Note: the PDK is modified. The flow below ran on IHP SG13G2 with a modified .lib file, in which the cells' delays, pin capacitances and power were randomly rescaled. The results are therefore not those of the original IHP SG13G2. The other PDK files (.lef, .gds, wire RC) are unchanged.

**config.mk**
```make
export PLATFORM = ihp-sg13g2
export DESIGN_NAME = systolic_result_drain_flat
export DESIGN_NICKNAME = d
export VERILOG_FILES = /design/src/rtl/systolic_pkg.sv /design/src/rtl/systolic_result_drain_if.sv /design/src/rtl/systolic_result_drain.sv /design/src/flat_wrapper.sv
export SDC_FILE = /design/constraint.sdc
export NUM_CORES = 1
export LEC_CHECK = 0
export ABC_AREA = 1
export BUFFER_PORTS_ARGS = -buffer_cell sg13g2_buf_2
export CORE_AREA = 18 18 120 123
export CTS_BUF_LIST = sg13g2_buf_8
export CTS_CLUSTER_SIZE = 7
export DETAILED_ROUTE_END_ITERATION = 10
export DIE_AREA = 0 0 138 141
export GPL_TIMING_DRIVEN = 0
export LIB_FILES = /design/modified/sg13g2_stdcell_typ_1p20V_25C.lib
export MAX_ROUTING_LAYER = Metal4
export SLEW_MARGIN = 25
export SYNTH_ARGS = -nofsm -noshare
export SYNTH_HDL_FRONTEND = slang
export SYNTH_SLANG_ARGS = --single-unit
```
**constraint.sdc**
```tcl
create_clock -name clk -period 3.65 [get_ports clk]
set_input_delay 0.9125 -clock clk [delete_from_list [all_inputs] [get_ports clk]]
set_output_delay 0.9125 -clock clk [all_outputs]
set_load 0.1 [all_outputs]
```
**src/rtl/systolic_pkg.sv**
```systemverilog
// ---------------------------------------------------------------------------
// systolic_pkg
//
// Shared definitions for the 2x2 fixed-point systolic array and its result
// drain.
//
// Contents:
//   SIZE_DEFAULT / DECIMAL_DEFAULT : element width and fractional bits
//   drain_state_t                  : result-drain FSM states
//   ROW_TO_SLOT                    : row-major element index -> bus slot map
//   bus_slot()                     : helper that reads ROW_TO_SLOT
// ---------------------------------------------------------------------------
package systolic_pkg;

    localparam int SIZE_DEFAULT    = 8;
    localparam int DECIMAL_DEFAULT = 4;

    typedef enum logic [1:0] {
        IDLE = 2'd0,
        WAIT = 2'd1,
        SEND = 2'd2,
        DONE = 2'd3
    } drain_state_t;

    // The array's result bus is column-major (c11, c21, c12, c22).
    // Consumers want row-major (c11, c12, c21, c22).
    // Entry r (2 bits at [2r+1:2r]) holds the bus slot of row-major element r.
    // The table is {0,2,1,3}, packed LSB-first.
    localparam logic [7:0] ROW_TO_SLOT = {2'd3, 2'd1, 2'd2, 2'd0};

    function automatic logic [1:0] bus_slot(input logic [1:0] row_idx);
        return ROW_TO_SLOT[int'(row_idx) * 2 +: 2];
    endfunction

endpackage

```
**src/rtl/systolic_result_drain_if.sv**
```systemverilog
// ---------------------------------------------------------------------------
// systolic_result_drain_if
//
// Element stream leaving the systolic result drain. It uses a valid/ready
// handshake with one element per beat.
//
// Signals:
//   dout       : current element (SIZE bits, signed fixed point)
//   dout_idx   : row-major index of dout (0=c11, 1=c12, 2=c21, 3=c22)
//   dout_valid : dout/dout_idx/dout_last are valid
//   dout_ready : consumer accepts the beat when high together with dout_valid
//   dout_last  : marks the beat at index 3
//
// Modports:
//   master : the drain (drives the data, samples ready)
//   slave  : the consumer (samples the data, drives ready)
// ---------------------------------------------------------------------------
interface systolic_result_drain_if
    import systolic_pkg::*;
#(
    parameter int SIZE = SIZE_DEFAULT
);

    logic [SIZE-1:0] dout;
    logic [1:0]      dout_idx;
    logic            dout_valid;
    logic            dout_ready;
    logic            dout_last;

    modport master (
        output dout,
        output dout_idx,
        output dout_valid,
        output dout_last,
        input  dout_ready
    );

    modport slave (
        input  dout,
        input  dout_idx,
        input  dout_valid,
        input  dout_last,
        output dout_ready
    );

endinterface

```
**src/rtl/systolic_result_drain.sv**
```systemverilog
// ---------------------------------------------------------------------------
// systolic_result_drain
//
// Output-side companion to the 2x2 systolic array. On an accepted start it
// counts LATENCY cycles. It then captures the packed result bus and streams
// the four elements out in row-major order, one per beat, over a valid/ready
// handshake.
//
// Parameters:
//   SIZE    : element width in bits (signed two's complement fixed point)
//   DECIMAL : fractional bits. They are carried only; values are never rescaled.
//   LATENCY : cycles from an accepted start to a stable mi. Legal range 1..255.
//
// Ports:
//   clk   : clock, rising edge
//   rst   : asynchronous reset, active low
//   start : one-cycle pulse that starts a drain. It is honoured only in IDLE
//           and DONE.
//   mi    : array result bus, column-major
//           [S-1:0]=c11 [2S-1:S]=c21 [3S-1:2S]=c12 [4S-1:3S]=c22
//   out   : element stream (systolic_result_drain_if master)
//   busy  : high while waiting for the result or streaming it
//   done  : one-cycle pulse after the final beat has been accepted
//
// Build option:
//   SYSTOLIC_DRAIN_RELU_EN : when defined, negative elements (MSB set) are
//                            stored as zero at capture. Otherwise elements
//                            pass through bit-exact.
//
// Every output is a flop. dout_ready only steers next-state logic, so no
// combinational path runs from ready to any output.
// ---------------------------------------------------------------------------
module systolic_result_drain
    import systolic_pkg::*;
#(
    parameter int SIZE    = SIZE_DEFAULT,
    parameter int DECIMAL = DECIMAL_DEFAULT,
    parameter int LATENCY = 5
) (
    input  logic                  clk,
    input  logic                  rst,
    input  logic                  start,
    input  logic [4*SIZE-1:0]     mi,
    systolic_result_drain_if.master out,
    output logic                  busy,
    output logic                  done
);

    // Out-of-range parameters land in these named, empty scopes. They are
    // visible in the elaborated hierarchy, and the values stay referenced.
    if (LATENCY < 1 || LATENCY > 255) begin : g_latency_out_of_range
    end
    if (DECIMAL < 0 || DECIMAL >= SIZE) begin : g_decimal_out_of_range
    end

    // The counter runs 0..LATENCY-1. Capture happens on the edge where it
    // reads LATENCY-1, which is exactly LATENCY edges after start was sampled.
    localparam logic [7:0] LAST_CNT = 8'(LATENCY - 1);

    drain_state_t    state_reg;
    logic [7:0]      cnt_reg;
    logic [1:0]      idx_reg;
    logic [1:0]      idx_next;
    logic [SIZE-1:0] elem_buf [4];

    // -----------------------------------------------------------------------
    // Capture path: reorder the column-major bus into row-major elements and
    // optionally clamp negative values to zero.
    // -----------------------------------------------------------------------
    logic [SIZE-1:0] cap_elem [4];

    for (genvar gi = 0; gi < 4; gi++) begin : g_cap
        localparam int SLOT = int'(bus_slot(2'(gi)));

        logic [SIZE-1:0] raw_elem;
        assign raw_elem = mi[SLOT*SIZE +: SIZE];

`ifdef SYSTOLIC_DRAIN_RELU_EN
        assign cap_elem[gi] = raw_elem[SIZE-1] ? '0 : raw_elem;
`else
        assign cap_elem[gi] = raw_elem;
`endif
    end

    assign idx_next = idx_reg + 2'd1;

    // -----------------------------------------------------------------------
    // Control FSM with registered outputs.
    // -----------------------------------------------------------------------
    always_ff @(posedge clk or negedge rst) begin
        if (!rst) begin
            state_reg      <= IDLE;
            cnt_reg        <= '0;
            idx_reg        <= '0;
            for (int i = 0; i < 4; i++) begin
                elem_buf[i] <= '0;
            end
            out.dout       <= '0;
            out.dout_idx   <= '0;
            out.dout_valid <= 1'b0;
            out.dout_last  <= 1'b0;
            busy           <= 1'b0;
            done           <= 1'b0;
        end else begin
            case (state_reg)
                IDLE: begin
                    done <= 1'b0;
                    if (start) begin
                        state_reg <= WAIT;
                        cnt_reg   <= '0;
                        busy      <= 1'b1;
                    end
                end

                WAIT: begin
                    if (cnt_reg == LAST_CNT) begin
                        // mi is sampled on this edge only. Later bus activity
                        // cannot disturb the elements being streamed.
                        for (int i = 0; i < 4; i++) begin
                            elem_buf[i] <= cap_elem[i];
                        end
                        idx_reg        <= '0;
                        // The first beat goes straight from the capture mux.
                        // This lets dout_valid rise on the capture edge.
                        out.dout       <= cap_elem[0];
                        out.dout_idx   <= '0;
                        out.dout_valid <= 1'b1;
                        out.dout_last  <= 1'b0;
                        state_reg      <= SEND;
                    end else begin
                        cnt_reg <= cnt_reg + 8'd1;
                    end
                end

                SEND: begin
                    // dout_valid is always high in SEND, so ready alone
                    // signals acceptance. Without ready nothing changes.
                    if (out.dout_ready) begin
                        if (idx_reg == 2'd3) begin
                            idx_reg        <= '0;
                            out.dout       <= '0;
                            out.dout_idx   <= '0;
                            out.dout_valid <= 1'b0;
                            out.dout_last  <= 1'b0;
                            busy           <= 1'b0;
                            done           <= 1'b1;
                            state_reg      <= DONE;
                        end else begin
                            idx_reg       <= idx_next;
                            out.dout      <= elem_buf[idx_next];
                            out.dout_idx  <= idx_next;
                            out.dout_last <= (idx_next == 2'd3);
                        end
                    end
                end

                DONE: begin
                    // A start here chains straight into the next drain. This
                    // gives the minimum start-to-start period.
                    done <= 1'b0;
                    if (start) begin
                        state_reg <= WAIT;
                        cnt_reg   <= '0;
                        busy      <= 1'b1;
                    end else begin
                        state_reg <= IDLE;
                    end
                end

                default: begin
                    state_reg <= IDLE;
                end
            endcase
        end
    end

endmodule
```
**src/flat_wrapper.sv**
```systemverilog
// flat-port wrapper written by rule: the top's interface ports become plain ports
module systolic_result_drain_flat import systolic_pkg::*;
#(
    parameter int SIZE    = SIZE_DEFAULT,
    parameter int DECIMAL = DECIMAL_DEFAULT,
    parameter int LATENCY = 5
)
  (clk, rst, start, mi, busy, done, out_dout, out_dout_idx, out_dout_valid, out_dout_last, out_dout_ready);
  systolic_result_drain_if #(.SIZE(SIZE)) out_i ();
  input  logic clk;
  input  logic rst;
  input  logic start;
  input  logic [4*SIZE-1:0] mi;
  output logic busy;
  output logic done;
  output wire logic [$bits(out_i.dout)-1:0] out_dout;
  output wire logic [$bits(out_i.dout_idx)-1:0] out_dout_idx;
  output wire logic [$bits(out_i.dout_valid)-1:0] out_dout_valid;
  output wire logic [$bits(out_i.dout_last)-1:0] out_dout_last;
  input wire logic [$bits(out_i.dout_ready)-1:0] out_dout_ready;
  assign out_dout = out_i.dout;
  assign out_dout_idx = out_i.dout_idx;
  assign out_dout_valid = out_i.dout_valid;
  assign out_dout_last = out_i.dout_last;
  assign out_i.dout_ready = out_dout_ready;
  systolic_result_drain #(.SIZE(SIZE), .DECIMAL(DECIMAL), .LATENCY(LATENCY)) u_core (.clk(clk), .rst(rst), .start(start), .mi(mi), .out(out_i), .busy(busy), .done(done));
endmodule
```
**ihp-sg13g2_excerpts/config.mk**
```make
# Some lines of ihp-sg13g2/config.mk
# The design's config.mk overrides what is set with ?=.
export DONT_USE_CELLS += \
sg13g2_lgcp_1 \
sg13g2_sighold \
sg13g2_slgcp_1 \
sg13g2_dfrbp_2
export MIN_ROUTING_LAYER    ?= Metal2
export MAX_ROUTING_LAYER    ?= Metal5
```
**ihp-sg13g2_excerpts/tech.lef**
```lef
# Some lines of ihp-sg13g2/lef/sg13g2_tech.lef
LAYER Metal1
  TYPE ROUTING ;
  DIRECTION HORIZONTAL ;
  PITCH 0.42 ;
  WIDTH 0.16 ;
END Metal1
LAYER Metal2
  TYPE ROUTING ;
  DIRECTION VERTICAL ;
  PITCH 0.48 ;
  WIDTH 0.20 ;
END Metal2
LAYER Metal3
  TYPE ROUTING ;
  DIRECTION HORIZONTAL ;
  PITCH 0.42 ;
  WIDTH 0.20 ;
END Metal3
LAYER Metal4
  TYPE ROUTING ;
  DIRECTION VERTICAL ;
  PITCH 0.48 ;
  WIDTH 0.20 ;
END Metal4
LAYER Metal5
  TYPE ROUTING ;
  DIRECTION HORIZONTAL ;
  PITCH 0.42 ;
  WIDTH 0.20 ;
END Metal5
# Some lines of ihp-sg13g2/lef/sg13g2_stdcell.lef
SITE CoreSite
  CLASS CORE ;
  SIZE 0.48 BY 3.78 ;
END CoreSite
```
**ihp-sg13g2_excerpts/setRC.tcl**
```tcl
# Some lines of ihp-sg13g2/setRC.tcl
# kohm/um and pF/um, for estimates until the routed wires are extracted.
set_layer_rc -layer Metal2 -resistance 2.53519E-03 -capacitance 1.69121E-04
set_layer_rc -layer Metal3 -resistance 1.54329E-03 -capacitance 1.82832E-04
set_layer_rc -layer Metal4 -resistance 6.31424E-04 -capacitance 1.66454E-04
set_layer_rc -layer Metal5 -resistance 6.84051E-04 -capacitance 8.57431E-05
set_wire_rc -signal -resistance 2.07259E-03 -capacitance 1.73072E-04
set_wire_rc -clock -resistance 2.48603E-03 -capacitance 1.44812E-04
```
**ihp-sg13g2_excerpts/modified/cells.lib**
```liberty
/* modified .lib (not the original values) */
/* An excerpt, not the whole library; the values are the modified ones that the flow read. It holds,
   for a selection of cell families, the type with the most total area after synthesis of the first
   run. It also covers part of the worst setup path after synthesis of the first run. Some of that
   path's arcs have their delay table, with only the index points near the path's slews and loads.
   Of an arc's conditions, only those that set its delay on the path are kept. Further tables are
   examples, with their first few index points only. Everything else is left out. */
/* /design/modified/sg13g2_stdcell_typ_1p20V_25C.lib (modified) */
library (sg13g2_stdcell_typ_1p20V_25C) {
  delay_model : table_lookup;
  capacitive_load_unit (1,pf);
  leakage_power_unit : "1pW";
  time_unit : "1ns";
  voltage_unit : "1V";
  nom_voltage : 1.2;
  power_lut_template (POWER_7x7ds1) {
    variable_1 : input_transition_time;
    variable_2 : total_output_net_capacitance;
  }
  lu_table_template (TIMING_DELAY_7x7ds1) {
    variable_1 : input_net_transition;
    variable_2 : total_output_net_capacitance;
  }
  power_lut_template (passive_POWER_7x1ds1) {
    variable_1 : input_transition_time;
  }
  cell (sg13g2_a22oi_1) {
    area : 10.8486;
    cell_leakage_power : 148.586;
    pin (Y) {
      direction : "output";
      function : "!((A1*A2)+(B1*B2))";
      timing () {
        related_pin : "B2";
        timing_sense : negative_unate;
        timing_type : combinational;
        when : "(A1 * !A2)";
        cell_fall (TIMING_DELAY_7x7ds1) {
          index_1 ("0.0186, 0.0966");
          index_2 ("0.001, 0.0234");
          values ( \
            "0.0373709, 0.138789", \
            "0.0646383, 0.184053" \
          );
        }
      }
      internal_power () {
        related_pin : "B2";
        rise_power (POWER_7x7ds1) {
          index_1 ("0.0186, 0.0966");
          index_2 ("0.001, 0.0234, 0.039");
          values ( \
            "0.00163384, 0.00178812, 0.00178068", \
            "0.00146665, 0.00164536, 0.0016835" \
          );
        }
      }
    }
    pin (A1) {
      direction : "input";
      capacitance : 0.00288636;
      rise_capacitance : 0.00286493;
      fall_capacitance : 0.00290778;
    }
    pin (A2) {
      direction : "input";
      capacitance : 0.00287899;
      rise_capacitance : 0.00292677;
      fall_capacitance : 0.00283123;
    }
    pin (B1) {
      direction : "input";
      capacitance : 0.00282522;
      rise_capacitance : 0.0029528;
      fall_capacitance : 0.00269765;
    }
    pin (B2) {
      direction : "input";
      capacitance : 0.00280431;
      rise_capacitance : 0.00286327;
      fall_capacitance : 0.00274536;
    }
  }
  cell (sg13g2_buf_4) {
    area : 14.5152;
    cell_leakage_power : 188.918;
    pin (X) {
      direction : "output";
      function : "A";
      timing () {
        related_pin : "A";
        timing_sense : positive_unate;
        timing_type : combinational;
        cell_rise (TIMING_DELAY_7x7ds1) {
          index_1 ("0.0186, 0.0966");
          index_2 ("0.001, 0.0936, 0.156");
          values ( \
            "0.0715713, 0.147937, 0.192399", \
            "0.113688, 0.191248, 0.235478" \
          );
        }
      }
    }
    pin (A) {
      direction : "input";
      capacitance : 0.0039613;
      rise_capacitance : 0.00412934;
      fall_capacitance : 0.00379327;
    }
  }
  cell (sg13g2_dfrbpq_1) {
    area : 48.9888;
    cell_leakage_power : 469.675;
    pin (Q) {
      direction : "output";
      function : "IQ";
      timing () {
        related_pin : "CLK";
        timing_sense : non_unate;
        timing_type : rising_edge;
        cell_rise (TIMING_DELAY_7x7ds1) {
          index_1 ("0.0186, 0.0966, 0.174");
          index_2 ("0.108, 0.18");
          values ( \
            "0.862377, 1.23882", \
            "0.934165, 1.31085", \
            "0.982339, 1.35887" \
          );
        }
      }
    }
    pin (CLK) {
      direction : "input";
      capacitance : 0.00216035;
      rise_capacitance : 0.00231609;
      fall_capacitance : 0.00197865;
      internal_power () {
        rise_power (passive_POWER_7x1ds1) {
          index_1 ("0.0186, 0.0966, 0.174");
          values ( \
            "0.00839557, 0.00810198, 0.00812204" \
          );
        }
      }
    }
    pin (D) {
      direction : "input";
      capacitance : 0.0011073;
      rise_capacitance : 0.00109943;
      fall_capacitance : 0.00111518;
    }
    pin (RESET_B) {
      direction : "input";
      capacitance : 0.00396759;
      rise_capacitance : 0.00397534;
      fall_capacitance : 0.00396114;
    }
    ff (IQ,IQN) {
      clear : "RESET_B'";
      clocked_on : "CLK";
      next_state : "D";
    }
  }
  cell (sg13g2_inv_1) {
    area : 5.4432;
    cell_leakage_power : 59.853;
    pin (Y) {
      direction : "output";
      function : "!(A)";
      timing () {
        related_pin : "A";
        timing_sense : negative_unate;
        timing_type : combinational;
        cell_fall (TIMING_DELAY_7x7ds1) {
          index_1 ("0.3294, 0.6408, 1.263, 2.5074");
          index_2 ("0.001, 0.0234, 0.039");
          values ( \
            "0.0914744, 0.290061, 0.37174", \
            "0.11807, 0.397672, 0.508342", \
            "0.152896, 0.546881, 0.705187", \
            "0.198172, 0.741481, 0.970777" \
          );
        }
      }
    }
    pin (A) {
      direction : "input";
      capacitance : 0.00206456;
      rise_capacitance : 0.00210182;
      fall_capacitance : 0.00202731;
    }
  }
  cell (sg13g2_mux2_1) {
    area : 18.144;
    cell_leakage_power : 165.047;
    pin (X) {
      direction : "output";
      function : "(!S*A0)+(S*A1)";
      timing () {
        related_pin : "A0";
        timing_sense : positive_unate;
        timing_type : combinational;
        cell_rise (TIMING_DELAY_7x7ds1) {
          index_1 ("0.0186, 0.0966");
          index_2 ("0.001, 0.0234");
          values ( \
            "0.0909821, 0.172309", \
            "0.13188, 0.213591" \
          );
        }
      }
      internal_power () {
        related_pin : "S";
        rise_power (POWER_7x7ds1) {
          index_1 ("0.0186, 0.0966");
          index_2 ("0.001, 0.0234");
          values ( \
            "0.00626297, 0.00652559", \
            "0.00619995, 0.00644924" \
          );
        }
      }
    }
    pin (A0) {
      direction : "input";
      capacitance : 0.00255811;
      rise_capacitance : 0.00259717;
      fall_capacitance : 0.00251903;
    }
    pin (A1) {
      direction : "input";
      capacitance : 0.00265384;
      rise_capacitance : 0.00269275;
      fall_capacitance : 0.00261493;
    }
    pin (S) {
      direction : "input";
      capacitance : 0.00464629;
      rise_capacitance : 0.00468886;
      fall_capacitance : 0.00460371;
    }
  }
  cell (sg13g2_nand2_1) {
    area : 7.2576;
    cell_leakage_power : 54.4346;
    pin (Y) {
      direction : "output";
      function : "!(A*B)";
      timing () {
        related_pin : "B";
        timing_sense : negative_unate;
        timing_type : combinational;
        cell_rise (TIMING_DELAY_7x7ds1) {
          index_1 ("0.0966, 0.174");
          index_2 ("0.001, 0.0234, 0.039");
          values ( \
            "0.0929811, 0.237582, 0.316863", \
            "0.117369, 0.299218, 0.387066" \
          );
        }
      }
    }
    pin (A) {
      direction : "input";
      capacitance : 0.00305909;
      rise_capacitance : 0.0031033;
      fall_capacitance : 0.00301487;
    }
    pin (B) {
      direction : "input";
      capacitance : 0.00315681;
      rise_capacitance : 0.00328179;
      fall_capacitance : 0.00303181;
    }
  }
  cell (sg13g2_nor2_1) {
    area : 7.2576;
    cell_leakage_power : 60.5342;
    pin (Y) {
      direction : "output";
      function : "!(A+B)";
      timing () {
        related_pin : "B";
        timing_sense : negative_unate;
        timing_type : combinational;
        cell_rise (TIMING_DELAY_7x7ds1) {
          index_1 ("0.0966, 0.174, 0.3294");
          index_2 ("0.0234, 0.039");
          values ( \
            "0.247889, 0.357925", \
            "0.288468, 0.400073", \
            "0.359737, 0.482881" \
          );
        }
      }
    }
    pin (A) {
      direction : "input";
      capacitance : 0.00310149;
      rise_capacitance : 0.00307242;
      fall_capacitance : 0.00313056;
    }
    pin (B) {
      direction : "input";
      capacitance : 0.00297744;
      rise_capacitance : 0.00305263;
      fall_capacitance : 0.00290225;
    }
  }
  cell (sg13g2_o21ai_1) {
    area : 9.072;
    cell_leakage_power : 77.2504;
    pin (Y) {
      direction : "output";
      function : "!((A1+A2)*B1)";
      timing () {
        related_pin : "A2";
        timing_sense : negative_unate;
        timing_type : combinational;
        cell_rise (TIMING_DELAY_7x7ds1) {
          index_1 ("0.0186, 0.0966, 0.174");
          index_2 ("0.001, 0.0234, 0.039");
          values ( \
            "0.0719351, 0.266128, 0.398195", \
            "0.108114, 0.30995, 0.442451", \
            "0.133507, 0.352758, 0.485797" \
          );
        }
      }
    }
    pin (A1) {
      direction : "input";
      capacitance : 0.00252866;
      rise_capacitance : 0.00259813;
      fall_capacitance : 0.00245919;
    }
    pin (A2) {
      direction : "input";
      capacitance : 0.00250545;
      rise_capacitance : 0.00264566;
      fall_capacitance : 0.00236525;
    }
    pin (B1) {
      direction : "input";
      capacitance : 0.00240722;
      rise_capacitance : 0.00247472;
      fall_capacitance : 0.00233973;
    }
  }
}
```
(results with the modified .lib)
**Yosys cells after proc, flatten, opt, wreduce, memory -nomap -nowiden**

Index checks and enable logic that the tools add are counted.

- Register bits: 56
- Word-level logic and storage cells: 73

- Equal/unequal tests: 12
- $lt $le $gt $ge: 1
- Bitwise gates (word level): 1
- Multiplexer cells: 33
- $add $sub $neg: 2
- Reductions and logical operators: 12

Operators with widths:

| kind | count |
|---|---|
| 8-bit 2-to-1 mux | 7 |
| 8-bit one-hot mux with 2 select lines | 2 |
| 8-bit binary-select mux with 2-bit select | 1 |
| 2-bit 2-to-1 mux | 7 |
| 4-bit AND reduction | 3 |
| 1-bit 2-to-1 mux | 10 |
| 3-bit AND reduction | 3 |
| 8-bit by 1-bit adder with 8-bit output (second input constant) | 1 |
| 2-bit == test (second input constant) | 4 |
| 8-bit by 3-bit == test with 1-bit output (second input constant) | 1 |
| 1-bit one-hot mux with 2 select lines | 4 |
| 2-bit one-hot mux with 4 select lines | 1 |
| 2-bit by 1-bit != test with 1-bit output (second input constant) | 3 |
| 2-bit != test (second input constant) | 3 |
| 2-bit nonzero test | 3 |
| 2-bit one-hot mux with 2 select lines | 1 |
| 3-bit greater-or-equal comparator (second input constant) | 1 |
| 2-bit inverter with 3-bit output | 1 |
| 2-bit by 1-bit adder with 2-bit output (second input constant) | 1 |
| 2-bit by 1-bit == test with 1-bit output (second input constant) | 1 |
| 2-bit zero test | 1 |
| 2-bit AND reduction | 1 |
| 2-bit OR reduction | 1 |

**Logic depth before layout (Yosys ltp)**

Gate-level depths: netlist of the first run.

- Word-level depth: 8
- Mapped depth: 9

**Worst setup path after synthesis of the first run**

No wires, ideal clock.

- Path kind: register to register
- From: register, netlist name u_core.out.dout_idx[1]
- To: register, netlist name u_core.out.dout[2]
- Stages on the path, launching flop included: 7
- Required time: 3403 ps
- Setup slack: 1558 ps
- Setup time: 247 ps
- Buffers on the path: 0
- Arrival: 1845 ps
- Cell sequence: dfrbpq_1 > inv_1 > nor2_1 > nand2_1 > nand2_1 > a22oi_1 > o21ai_1

**Worst setup path in the final report of the first run**

- From: input out_dout_ready
- To: register, netlist name u_core.out.dout[0]

- Longest elaborated chain between the ends: 2

Ends and longest elaborated chain:

| what | RTL line | text |
|---|---|---|
| from (decl) | flat_wrapper.sv:20 | `input wire logic [$bits(out_i.dout_ready)-1:0] out_dout_ready;` |
| 2-bit != test (no line) | - |  |
| 3-bit AND reduction (no line) | - |  |

Every way passes these cells.
A chain may end at the register's enable or synchronous reset.

**Use of the excerpt's cells after synthesis of the first run**

Cells by type:

| cell type | count | total area (sq um) |
|---|---|---|
| dfrbpq_1 | 48 | 2351.5 |
| mux2_1 | 24 | 435.5 |
| a22oi_1 | 18 | 195.3 |
| nand2_1 | 26 | 188.7 |
| inv_1 | 27 | 147.0 |
| nor2_1 | 18 | 130.6 |
| o21ai_1 | 11 | 99.8 |
| buf_4 | 2 | 29.0 |
| types not in the excerpt (14) | 43 | 450.0 |
| all cells | 217 | 4027.3 |

**Cell delays on the worst setup path before layout of the first run**

No wires, ideal clock.

- Path kind: register to register
- Launch clock arrival: 0.0000 ns

Arc by arc:

| cell type | pins | edge in and out | input slew (ns) | fanout | output load (pF) | cell delay (ns) |
|---|---|---|---|---|---|---|
| dfrbpq_1 | CLK->Q | rise->rise | 0.0000 | 6 | 0.1137 | 0.8751 |
| inv_1 | A->Y | rise->fall | 0.8793 | 2 | 0.0060 | 0.2041 |
| nor2_1 | B->Y | fall->rise | 0.1879 | 8 | 0.0244 | 0.3022 |
| nand2_1 | A->Y | rise->fall | 0.3583 | 1 | 0.0030 | 0.1814 |
| nand2_1 | B->Y | fall->rise | 0.1447 | 1 | 0.0029 | 0.1221 |
| a22oi_1 | B2->Y | rise->fall | 0.0878 | 1 | 0.0024 | 0.0687 |
| o21ai_1 | A2->Y | fall->rise | 0.0583 | 1 | 0.0011 | 0.0912 |

- Arrival: 1.8448 ns
- Required time: 3.4025 ns
- Setup slack: 1.5578 ns

(results with the modified .lib)
==> results of run 1 <==
## worst max-delay path, delay by kind of cell
kind,cells,cell delay [ns]
compound gates,2,0.16
buf+inv,4,0.52
simple gates,2,0.34
## synth_stat cells, drive strengths merged
library cell   n
nor4           1
buf            4
nand2         27
nand3          1
a21o           2
inv           32
nor3           6
mux2          24
nor2b          3
a221oi         1
nand3b         1
dfrbpq        48
a21oi         15
o21ai         11
nor2          23
a22oi         18
## report_power, final
part	switching (mW)	total, mW	internal (mW)
sequential	0	0.530	0.530
combinational	0.00984	0.0163	0.00640
clock	0.113	0.215	0.101
total	0.123	0.761	0.638
## per-layer routing
layer	GRT usage, %	up-vias	wire length [µm]
Metal1	-	909	-
Metal2	13.6	730	3770
Metal3	9.29	29	3630
Metal4	0.122	0	185
Metal5	-	-	0
## per-stage QoR
stage                     total power, mW  cells
final                               0.761    286
after global placement              0.549    266
after global routing                0.785    286
after CTS                           0.767    286
after detailed placement            0.551    277
after floorplan                     0.536    217
## cell families after synthesis
kind of cell	Yosys count	share of synthesized area, %
AOI/OAI and AO/OA	47	11.7
and+or+nand+nor	62	13.0
buffers and inverters	36	6.08
DFF	48	58.4
muxes	24	10.8
## cell type report
cell class	instances	area, µm²
multi-input cells	133	1430
fillers	623	5620
inverters	32	183
flip-flops and latches	48	2350
repair buffers	60	524
clock buffers	9	212
plain buffers	4	61.7
## path summary, 6_finish.rpt
check / endpoint / slack (ns)
max: u_core.out.dout[0]$_DFFE_PN0P_ / 1.64
min: u_core.done$_DFFE_PN0P_ / 0.51
max reg2reg: u_core.elem_buf[6]$_DFFE_PN0P_ / 1.74
min reg2reg: u_core.done$_DFFE_PN0P_ / 0.51
max in group asynchronous: u_core.elem_buf[16]$_DFFE_PN0P_ / 1.94
min in group asynchronous: u_core.cnt_reg[5]$_DFFE_PN0P_ / 1.34
==> impl_metrics.py, run 1 <==
metrics = {
    "timing": {
        "hold_viol": 0,
        "timing.final.crit_share_pct": 55.2,
        "rsz0062_at_grt": "false",
        "setup_viol": 0,
        "worstMarginPinSlew_ns": 0.497,
        "hold_slack_ns": 0.506,
        "clock.fmax_mhz": 497,
        "fin_crit_ns": 2.01,
        "drv_fanout": 0,
        "relSlewSlack_pct": 80.2,
        "fin_worst_skew_ns": 0.00245,
        "setup-tns-final_ns": 0,
        "setup_ws_ns": 1.64,
        "final_max_slew_viol_count": 0,
    },
    "worst_hold_path": {
        "min_path_type": "reg -> reg",
        "worst_hold_path.num_cells": 2,
        "min_from": "u_core.done$_DFFE_PN0P_",
    },
    "synthesis": {
        "syn_inst": 217,
        "syn_nets": 253,
        "synthesis.area_um2": 4030,
        "ys_warn_count": 1,
        "synth_top_area_share_pct": 58.4,
        "synth_cell_type_count": 22,
        "yosysSeqAreaShare_pct": 58.4,
        "yosys-top-cells-area": "dfrbpq_1, mux2_1, a22oi_1, nand2_1, inv_1",
        "ys_ff_latch": 48,
        "synth_largest_area_cell": "dfrbpq_1",
        "synth_area_per_cell_um2": 18.6,
    },
    "drt": {
        "drt_iter0_markers": 69,
        "vias": 1668,
        "drt_wl_total_mm": 7.58,
        "antenna_left": 0,
        "drc": 0,
        "first_pass_iters": 4,
        "via_per_inst": 5.83,
        "wl_per_cell_um": 26.5,
    },
    "placement": {
        "portBuffers": 49,
        "gp_routability_congestion": 0.633,
        "dp_hpwl_mm": 6.01,
        "postPlaceCellArea_um2": 4550,
        "pre_cts_slack_ns": 1.46,
    },
    "clock_network": {
        "cts_buffer_depth": 2,
        "clkTransAtPathRegs_ns": 0.03,
        "ctsResizeCount": 0,
        "clockRootBuffer": "buf_8",
        "clock_latency_ns": 0.17,
        "cts_tree": "built",
        "hold_buffers": 0,
        "cts_setup_buffers": 0,
        "cts_sinks": 48,
        "cts_inserted_buffers": 9,
        "htree_num_levels": 3,
    },
    "grt": {
        "track_usage_pct": 7.84,
        "grt_pass1_wl_mm": 11.7,
        "grt-ovfl-total": 0,
        "grt_pass1_vias": 1869,
        "grt_max_degree": 9,
        "antenna_found_initial": 0,
    },
    "setup_path": {
        "critical_path.max_stage_delay_ns": 0.23,
        "critPathKind": "in -> reg",
        "rr_startpoint": "u_core.cnt_reg[4]$_DFFE_PN0P_",
        "start_kind": "primary input",
        "critPathSlowestCell": "nor2_2",
        "path_cells": "buf_2 -> nand2_1 -> inv_2 -> nor2_2 -> buf_4 -> buf_1 -> a22oi_1 -> o21ai_1",
        "r2r_cells": 7,
        "critPathMaxFanout": 8,
        "arrival_ns": 1.94,
        "cp-end-kind": "register",
        "crit_path_start": "out_dout_ready",
        "required_ns": 3.57,
    },
    "run_status": {
        "status": "completed",
    },
    "power_and_ir_drop": {
        "p_leak_nw": 204,
        "powerDensity_nw_per_um2": 160,
        "ir_worst_vdd_uv": 933,
    },
    "cells_and_area": {
        "final_nets": 324,
        "drive_gt1_share_pct": 26.6,
        "diodes": 0,
        "final_util_pct": 45.9,
        "design_area_um2": 4760,
        "final_cell_mix": "buf_2, dfrbpq_1, inv_1",
        "area_growth_pct": 18.3,
        "largest_reg_flops": 24,
        "final_common_cell": "buf_2",
    },
    "floorplanning": {
        "start_util_pct": 38.8,
        "core_um2": 10400,
        "die_x_um": 138,
        "die_area_um2": 19500,
        "pin_count": 50,
        "die_h_um": 141,
        "nWellTaps": 0,
        "num_rows": 27,
    },
    "run": {
        "maxCapViolCount": 0,
    },
}
Power figures use the tool's default switching activity.
==> inputs of run 2 (changes only) <==
==> constraint.sdc (replaced) <==
create_clock -name clk -period 1.73 [get_ports clk]
set_input_delay 0.4325 -clock clk [delete_from_list [all_inputs] [get_ports clk]]
set_output_delay 0.4325 -clock clk [all_outputs]
set_load 0.1 [all_outputs]
(results with the modified .lib)
==> run 2 against run 1 <==
Design area up 5.0%. Wire length is 6.0% higher. Final cell count up 8.0%. Critical path depth stayed put. Sequential share of layout area decreased by 2.1 points. Highest routed layer unchanged. Die area unchanged. Via count grew 7.4%. Sequential power increased by 110%. Flip-flop and latch count did not move. First-iteration DRC count up 5.8%. Non-clock buffer count rose by 16.
==> impl_metrics.py, run 2 (synthesis results as in run 1) <==
metrics = {
    "floorplanning": {
        "die_x_um": 138,
        "core_um2": 10400,
        "die_h_um": 141,
        "num_rows": 27,
        "nWellTaps": 0,
        "start_util_pct": 38.8,
        "die_area_um2": 19500,
        "pin_count": 50,
    },
    "timing": {
        "final_max_slew_viol_count": 0,
        "fin_worst_skew_ns": 0.00333,
        "hold_viol": 0,
        "hold_slack_ns": 0.494,
        "clock.fmax_mhz": 616,
        "timing.final.crit_share_pct": 93.8,
        "worstMarginPinSlew_ns": 0.295,
        "setup_viol": 0,
        "fin_crit_ns": 1.62,
        "relSlewSlack_pct": 88.2,
        "drv_fanout": 0,
    },
    "cells_and_area": {
        "drive_gt1_share_pct": 31.1,
        "final_nets": 340,
        "final_util_pct": 48.2,
        "stdcell_count": 309,
        "final_common_cell": "buf_2",
        "final_cell_mix": "buf_2, dfrbpq_1, inv_1",
        "diodes": 0,
        "design_area_um2": 5000,
        "area_growth_pct": 24.2,
        "largest_reg_flops": 24,
    },
    "grt": {
        "grt_max_degree": 9,
        "use_metal3_pct": 9.42,
        "use_metal2_pct": 14.2,
        "use_metal4_pct": 0.343,
        "grt_pass1_wl_mm": 12.2,
        "grt_pass1_vias": 1883,
        "grt-ovfl-total": 0,
        "grt-busiest-layer": "Metal2",
        "antenna_found_initial": 0,
        "track_usage_pct": 8.15,
    },
    "drt": {
        "first_pass_iters": 4,
        "antenna_left": 0,
        "via_per_inst": 5.80,
        "drc": 0,
        "drt_iter0_markers": 73,
        "wl_per_cell_um": 26.0,
        "vias": 1791,
        "drt_wl_total_mm": 8.04,
    },
    "setup_path": {
        "crit_path_start": "u_core.cnt_reg[4]$_DFFE_PN0P_",
        "path_cells": "nor2_2 -> nand2_2 -> nor3_2 -> nor2_2 -> buf_1 -> buf_1 -> nand2_1 -> o21ai_1",
        "cp-end-kind": "register",
        "critPathSlowestCell": "dfrbpq_2",
        "rr_startpoint": "u_core.cnt_reg[4]$_DFFE_PN0P_",
        "critical_path.max_stage_delay_ns": 0.38,
        "start_kind": "register",
        "arrival_ns": 1.57,
        "critPathKind": "reg -> reg",
        "cp_top_family": "simple AND/OR/NAND/NOR gates",
        "critPathBufInv": 2,
        "required_ns": 1.68,
        "critPathMaxFanout": 6,
    },
    "placement": {
        "portBuffers": 49,
        "numPlacedInstances": 276,
        "dp_hpwl_mm": 6.10,
        "gp_routability_congestion": 0.632,
        "postPlaceCellArea_um2": 4550,
    },
    "power_and_ir_drop": {
        "ir_worst_vdd_uv": 2770,
        "total_power_mw": 1.63,
        "clkPwrFrac_pct": 29.3,
        "swShare_pct": 17.0,
        "switchingPower_mw": 0.277,
        "comb_power_share_pct": 2.1,
        "internal_power_mw": 1.35,
        "pwr-share-seq_pct": 68.6,
        "powerDensity_nw_per_um2": 326,
        "p_leak_nw": 199,
    },
    "clock_network": {
        "clockRootBuffer": "buf_8",
        "cts_inserted_buffers": 9,
        "clkTransAtPathRegs_ns": 0.03,
        "cts_buffer_depth": 2,
        "htree_num_levels": 3,
        "hold_buffers": 0,
        "cts_sinks": 48,
        "clock_latency_ns": 0.18,
        "cts_tree": "built",
    },
    "worst_hold_path": {
        "min_from": "mi[28]",
        "min_path_type": "in -> reg",
    },
    "run_status": {
        "status": "completed",
    },
    "run": {
        "maxCapViolCount": 0,
    },
}
==> run 2: metrics by stage <==
step,setup TNS [ns],worst slack [ns]
3_3_place_gp,0,0.0614
3_5_place_dp,-4.80,-0.260
5_1_grt,-0.192,-0.0290
6_report,0,0.107
4_1_cts,0,0.00634
2_1_floorplan,0,0.00265
==> run 2: repair_timing <==
item,CTS,global route
pin swaps,2,8
endpoints found under the setup margin,29,37
hold endpoints to repair,0,0
resized for setup,7,14
setup buffers,4,13
==> run 2: path summary, 6_finish.rpt <==
| check | to | slack [ns] | depth (start not counted) |
|---|---|---|---|
| worst min register to register | u_core.done$_DFFE_PN0P_ | 0.51 | 2 |
| worst max-delay path | u_core.out.dout[6]$_DFFE_PN0P_ | 0.11 | 8 |
| worst min-delay path | u_core.elem_buf[4]$_DFFE_PN0P_ | 0.49 | 2 |
| max in group asynchronous | u_core.cnt_reg[0]$_DFFE_PN0P_ | 0.45 | 4 |
| worst max register to register | u_core.out.dout[6]$_DFFE_PN0P_ | 0.11 | 8 |
| min in group asynchronous | u_core.out.dout[7]$_DFFE_PN0P_ | 0.55 | 1 |
==> run 2: layout make-up <==
class                   instances  area (µm²)
multi-input cells             133        1460
inverters                      32         189
flip-flops and latches         48        2360
clock buffers                   9         212
fillers                       613        5380
plain buffers                   4        61.7
repair buffers                 76         677
clock inverters                 7        38.1
==> run 2: per-layer routing <==
metal   wire, µm  part of all wire, %
Metal2      4130                   51
Metal3      3720                   46
Metal4       193                  2.4
Metal5         0                    0
==> run 2: power by group through the flow <==
stage	Sequential, mW	Combinational (mW)	Clock (mW)
finish	1.12	0.0344	0.478
CTS	1.12	0.0348	0.496
detailed placement	1.13	0.0347	0
floorplan	1.13	0.00182	0
global route	1.12	0.0393	0.534
global placement	1.13	0.0308	0
==> inputs of run 3 (changes only) <==
--- a/config.mk
+++ b/config.mk
@@ -5,13 +5,12 @@
 export SDC_FILE = /design/constraint.sdc
 export NUM_CORES = 1
 export LEC_CHECK = 0
-export ABC_AREA = 1
 export BUFFER_PORTS_ARGS = -buffer_cell sg13g2_buf_2
-export CORE_AREA = 18 18 120 123
+export CORE_AREA = 18 18 122 125
 export CTS_BUF_LIST = sg13g2_buf_8
 export CTS_CLUSTER_SIZE = 7
 export DETAILED_ROUTE_END_ITERATION = 10
-export DIE_AREA = 0 0 138 141
+export DIE_AREA = 0 0 140 143
 export GPL_TIMING_DRIVEN = 0
 export LIB_FILES = /design/modified/sg13g2_stdcell_typ_1p20V_25C.lib
 export MAX_ROUTING_LAYER = Metal4
(results with the modified .lib)
==> run 3 against run 2 <==
Worst hold slack worse by 0.0016 ns. Register-to-register slack got worse by 0.09 ns. Clock skew rose by 0.0018 ns.
==> impl_metrics.py, run 3 <==
metrics = {
    "run_status": {
        "status": "completed",
    },
    "floorplanning": {
        "die_area_um2": 20000,
        "pin_count": 50,
        "start_util_pct": 38.4,
        "die_h_um": 143,
        "core_um2": 11000,
        "nWellTaps": 0,
        "num_rows": 28,
        "die_x_um": 140,
    },
    "synthesis": {
        "synth-compound-area-share_pct": 8.72,
        "yosysSeqAreaShare_pct": 55.7,
        "synthFlopType": "dfrbpq_1",
        "syn_inst": 206,
        "yosysMostFrequentCell": "dfrbpq_1",
        "synth_top_area_share_pct": 55.7,
        "synth_comb_area_leader": "simple AND/OR/NAND/NOR gates",
        "ys_warn_count": 1,
        "synth_cell_type_count": 31,
        "yosys.area_share.simple_pct": 15.7,
        "synth_xor_area_share_pct": 0,
        "ys_ff_latch": 48,
        "syn_nets": 242,
        "synthesis.area_um2": 4220,
        "synth_common_cells": "dfrbpq_1, mux2_1, nand3_1",
        "synth_largest_area_cell": "dfrbpq_1",
        "yosys-top-cells-area": "dfrbpq_1, mux2_1, nand3_1, nand2_1, mux2_2",
        "synth_mux_area_share_pct": 14.4,
        "synth_area_per_cell_um2": 20.5,
    },
    "placement": {
        "pre_cts_slack_ns": -0.399,
        "dp_hpwl_mm": 6.38,
        "gp_routability_congestion": 0.605,
        "postPlaceCellArea_um2": 4810,
        "portBuffers": 49,
        "numPlacedInstances": 275,
    },
    "worst_hold_path": {
        "min_path_type": "in -> reg",
        "min_to": "u_core.out.dout[1]$_DFFE_PN0P_",
        "min_from": "mi[1]",
        "worst_hold_path.num_cells": 3,
    },
    "drt": {
        "drt_wl_total_mm": 8.73,
        "via_per_inst": 5.81,
        "route.metal4.wl_um": 331,
        "drt_iter0_markers": 98,
        "drc": 0,
        "antenna_left": 0,
        "wl_metal3_mm": 3.76,
        "first_pass_iters": 4,
        "wl_metal2_mm": 4.64,
        "vias": 1801,
        "wl_per_cell_um": 28.2,
    },
    "cells_and_area": {
        "design_area_um2": 5350,
        "stdcell_count": 310,
        "area_growth_pct": 26.8,
        "largest_reg_flops": 24,
        "diodes": 0,
        "final_nets": 342,
        "drive_gt1_share_pct": 34.2,
        "final_cell_mix": "buf_2, dfrbpq_1, mux2_1, buf_1",
        "final_common_cell": "buf_2",
    },
    "power_and_ir_drop": {
        "powerDensity_nw_per_um2": 642,
        "p_leak_nw": 211,
        "pwr-share-seq_pct": 51.4,
        "swShare_pct": 34.4,
        "switchingPower_mw": 1.18,
        "comb_power_share_pct": 34.5,
        "clkPwrFrac_pct": 14.1,
        "ir_worst_vdd_uv": 7120,
        "internal_power_mw": 2.25,
    },
    "setup_path": {
        "r2r_setup_slack_ns": 0.01,
        "rr_startpoint": "u_core.cnt_reg[2]$_DFFE_PN0P_",
        "cp-end-kind": "register",
        "critPathMaxFanout": 8,
        "r2r_cells": 7,
        "arrival_ns": 1.61,
        "start_kind": "register",
        "r2r-end": "u_core.cnt_reg[1]$_DFFE_PN0P_",
        "required_ns": 1.63,
        "critPathKind": "reg -> reg",
    },
    "clock_network": {
        "clock_latency_ns": 0.18,
        "hold_buffers": 0,
        "clockRootBuffer": "buf_8",
        "cts_sinks": 48,
        "clkTransAtPathRegs_ns": 0.03,
        "cts_inserted_buffers": 9,
        "htree_num_levels": 3,
        "cts_buffer_depth": 2,
        "cts_tree": "built",
    },
    "timing": {
        "worstMarginPinSlew_ns": 0.258,
        "timing.final.crit_share_pct": 99.2,
        "hold_viol": 0,
        "setup-tns-final_ns": 0,
        "clock.fmax_mhz": 583,
        "relSlewSlack_pct": 89.7,
        "fin_crit_ns": 1.72,
        "setup_ws_ns": 0.0139,
        "rsz0062_at_grt": "true",
        "hold_slack_ns": 0.492,
        "fin_worst_skew_ns": 0.00515,
        "setup_viol": 0,
        "final_max_slew_viol_count": 0,
        "drv_fanout": 0,
    },
    "grt": {
        "track_usage_pct": 8.45,
        "grt-ovfl-total": 0,
        "grt_pass1_vias": 1991,
        "antenna_found_initial": 0,
        "grt_pass1_wl_mm": 12.9,
        "grt_max_degree": 9,
    },
    "run": {
        "maxCapViolCount": 0,
    },
}
## run 3: changes by cell type in the layout (fill, tap and decap cells not counted), sizes merged, moves of 9 or more
cell   change
nand2     -10
buf       +19
mux2       +9
a22oi     -10
inv       -25
nor2      -15
nand3     +18
## run 3: timing repair
action / 4_1_cts / 5_1_grt
endpoints found under the setup margin: 43 / 41
resized for setup: 22 / 16
pin swaps: 7 / 9
setup buffers: 11 / 9
## run 3: how the worst max path moves through the flow
stage / start / end / slack [ns] / cells past startpoint
2_1_floorplan: u_core.out.dout_idx[0]$_DFFE_PN0P_ / u_core.done$_DFFE_PN0P_ / 0.03 / 5
3_3_place_gp: u_core.state_reg[0]$_DFFE_PN0P_ / u_core.cnt_reg[7]$_DFFE_PN0P_ / -0.06 / 6
3_5_place_dp: u_core.state_reg[0]$_DFFE_PN0P_ / u_core.out.dout[5]$_DFFE_PN0P_ / -0.40 / 8
4_1_cts: u_core.out.dout_idx[0]$_DFFE_PN0P_ / u_core.state_reg[0]$_DFFE_PN0P_ / 0.0005 / 6
5_1_grt: u_core.cnt_reg[2]$_DFFE_PN0P_ / u_core.cnt_reg[1]$_DFFE_PN0P_ / -0.08 / 7
6_report: u_core.cnt_reg[2]$_DFFE_PN0P_ / u_core.cnt_reg[1]$_DFFE_PN0P_ / 0.01 / 7
## run 3: stage by stage
step | utilization (%) | power [mW]
floorplan | - | 2.60
global placement | 42.5 | 2.84
detailed placement | 43.8 | 2.89
CTS | 47.5 | 3.40
global route | 48.7 | 3.62
finish | 48.7 | 3.43
## run 3: cell type report
type	count	area [µm²]
multi-input combinational	140	1650
fill	644	5630
timing repair buffer	89	849
sequential	48	2370
clock buffer	9	212
inverter	8	45.4
clock inverter	6	32.7
buffer	10	185
## run 3: cell families (layout without fill, tap and decap cells)
group / count (synthesis) / count (layout)
flops: 48 / 48
simple gates: 72 / 72
mux: 33 / 33
buf+inv: 18 / 122
compound gates: 35 / 35
## run 3: power by group through the flow
stage	logic [mW]	registers (mW)	clock network [mW]
global route	1.29	1.80	0.539
global placement	1.06	1.79	0
finish	1.18	1.76	0.484
floorplan	0.531	2.07	0
detailed placement	1.10	1.79	0
CTS	1.14	1.76	0.495
## run 3: critical path: stages (launching register included)
cell and delay (ns):
dfrbpq_2 0.38, nor2b_1 0.20, and4_1 0.38, buf_8 0.12
buf_16 0.07, buf_8 0.09, nor2_2 0.05, a221oi_1 0.15
## run 3: metal layers
layer	global-route usage (%)	part of all wire, %	vias up
Metal2	15.3	53	791
Metal5	-	0	-
Metal4	0.265	3.8	0
Metal1	-	-	975
Metal3	9.45	43	35
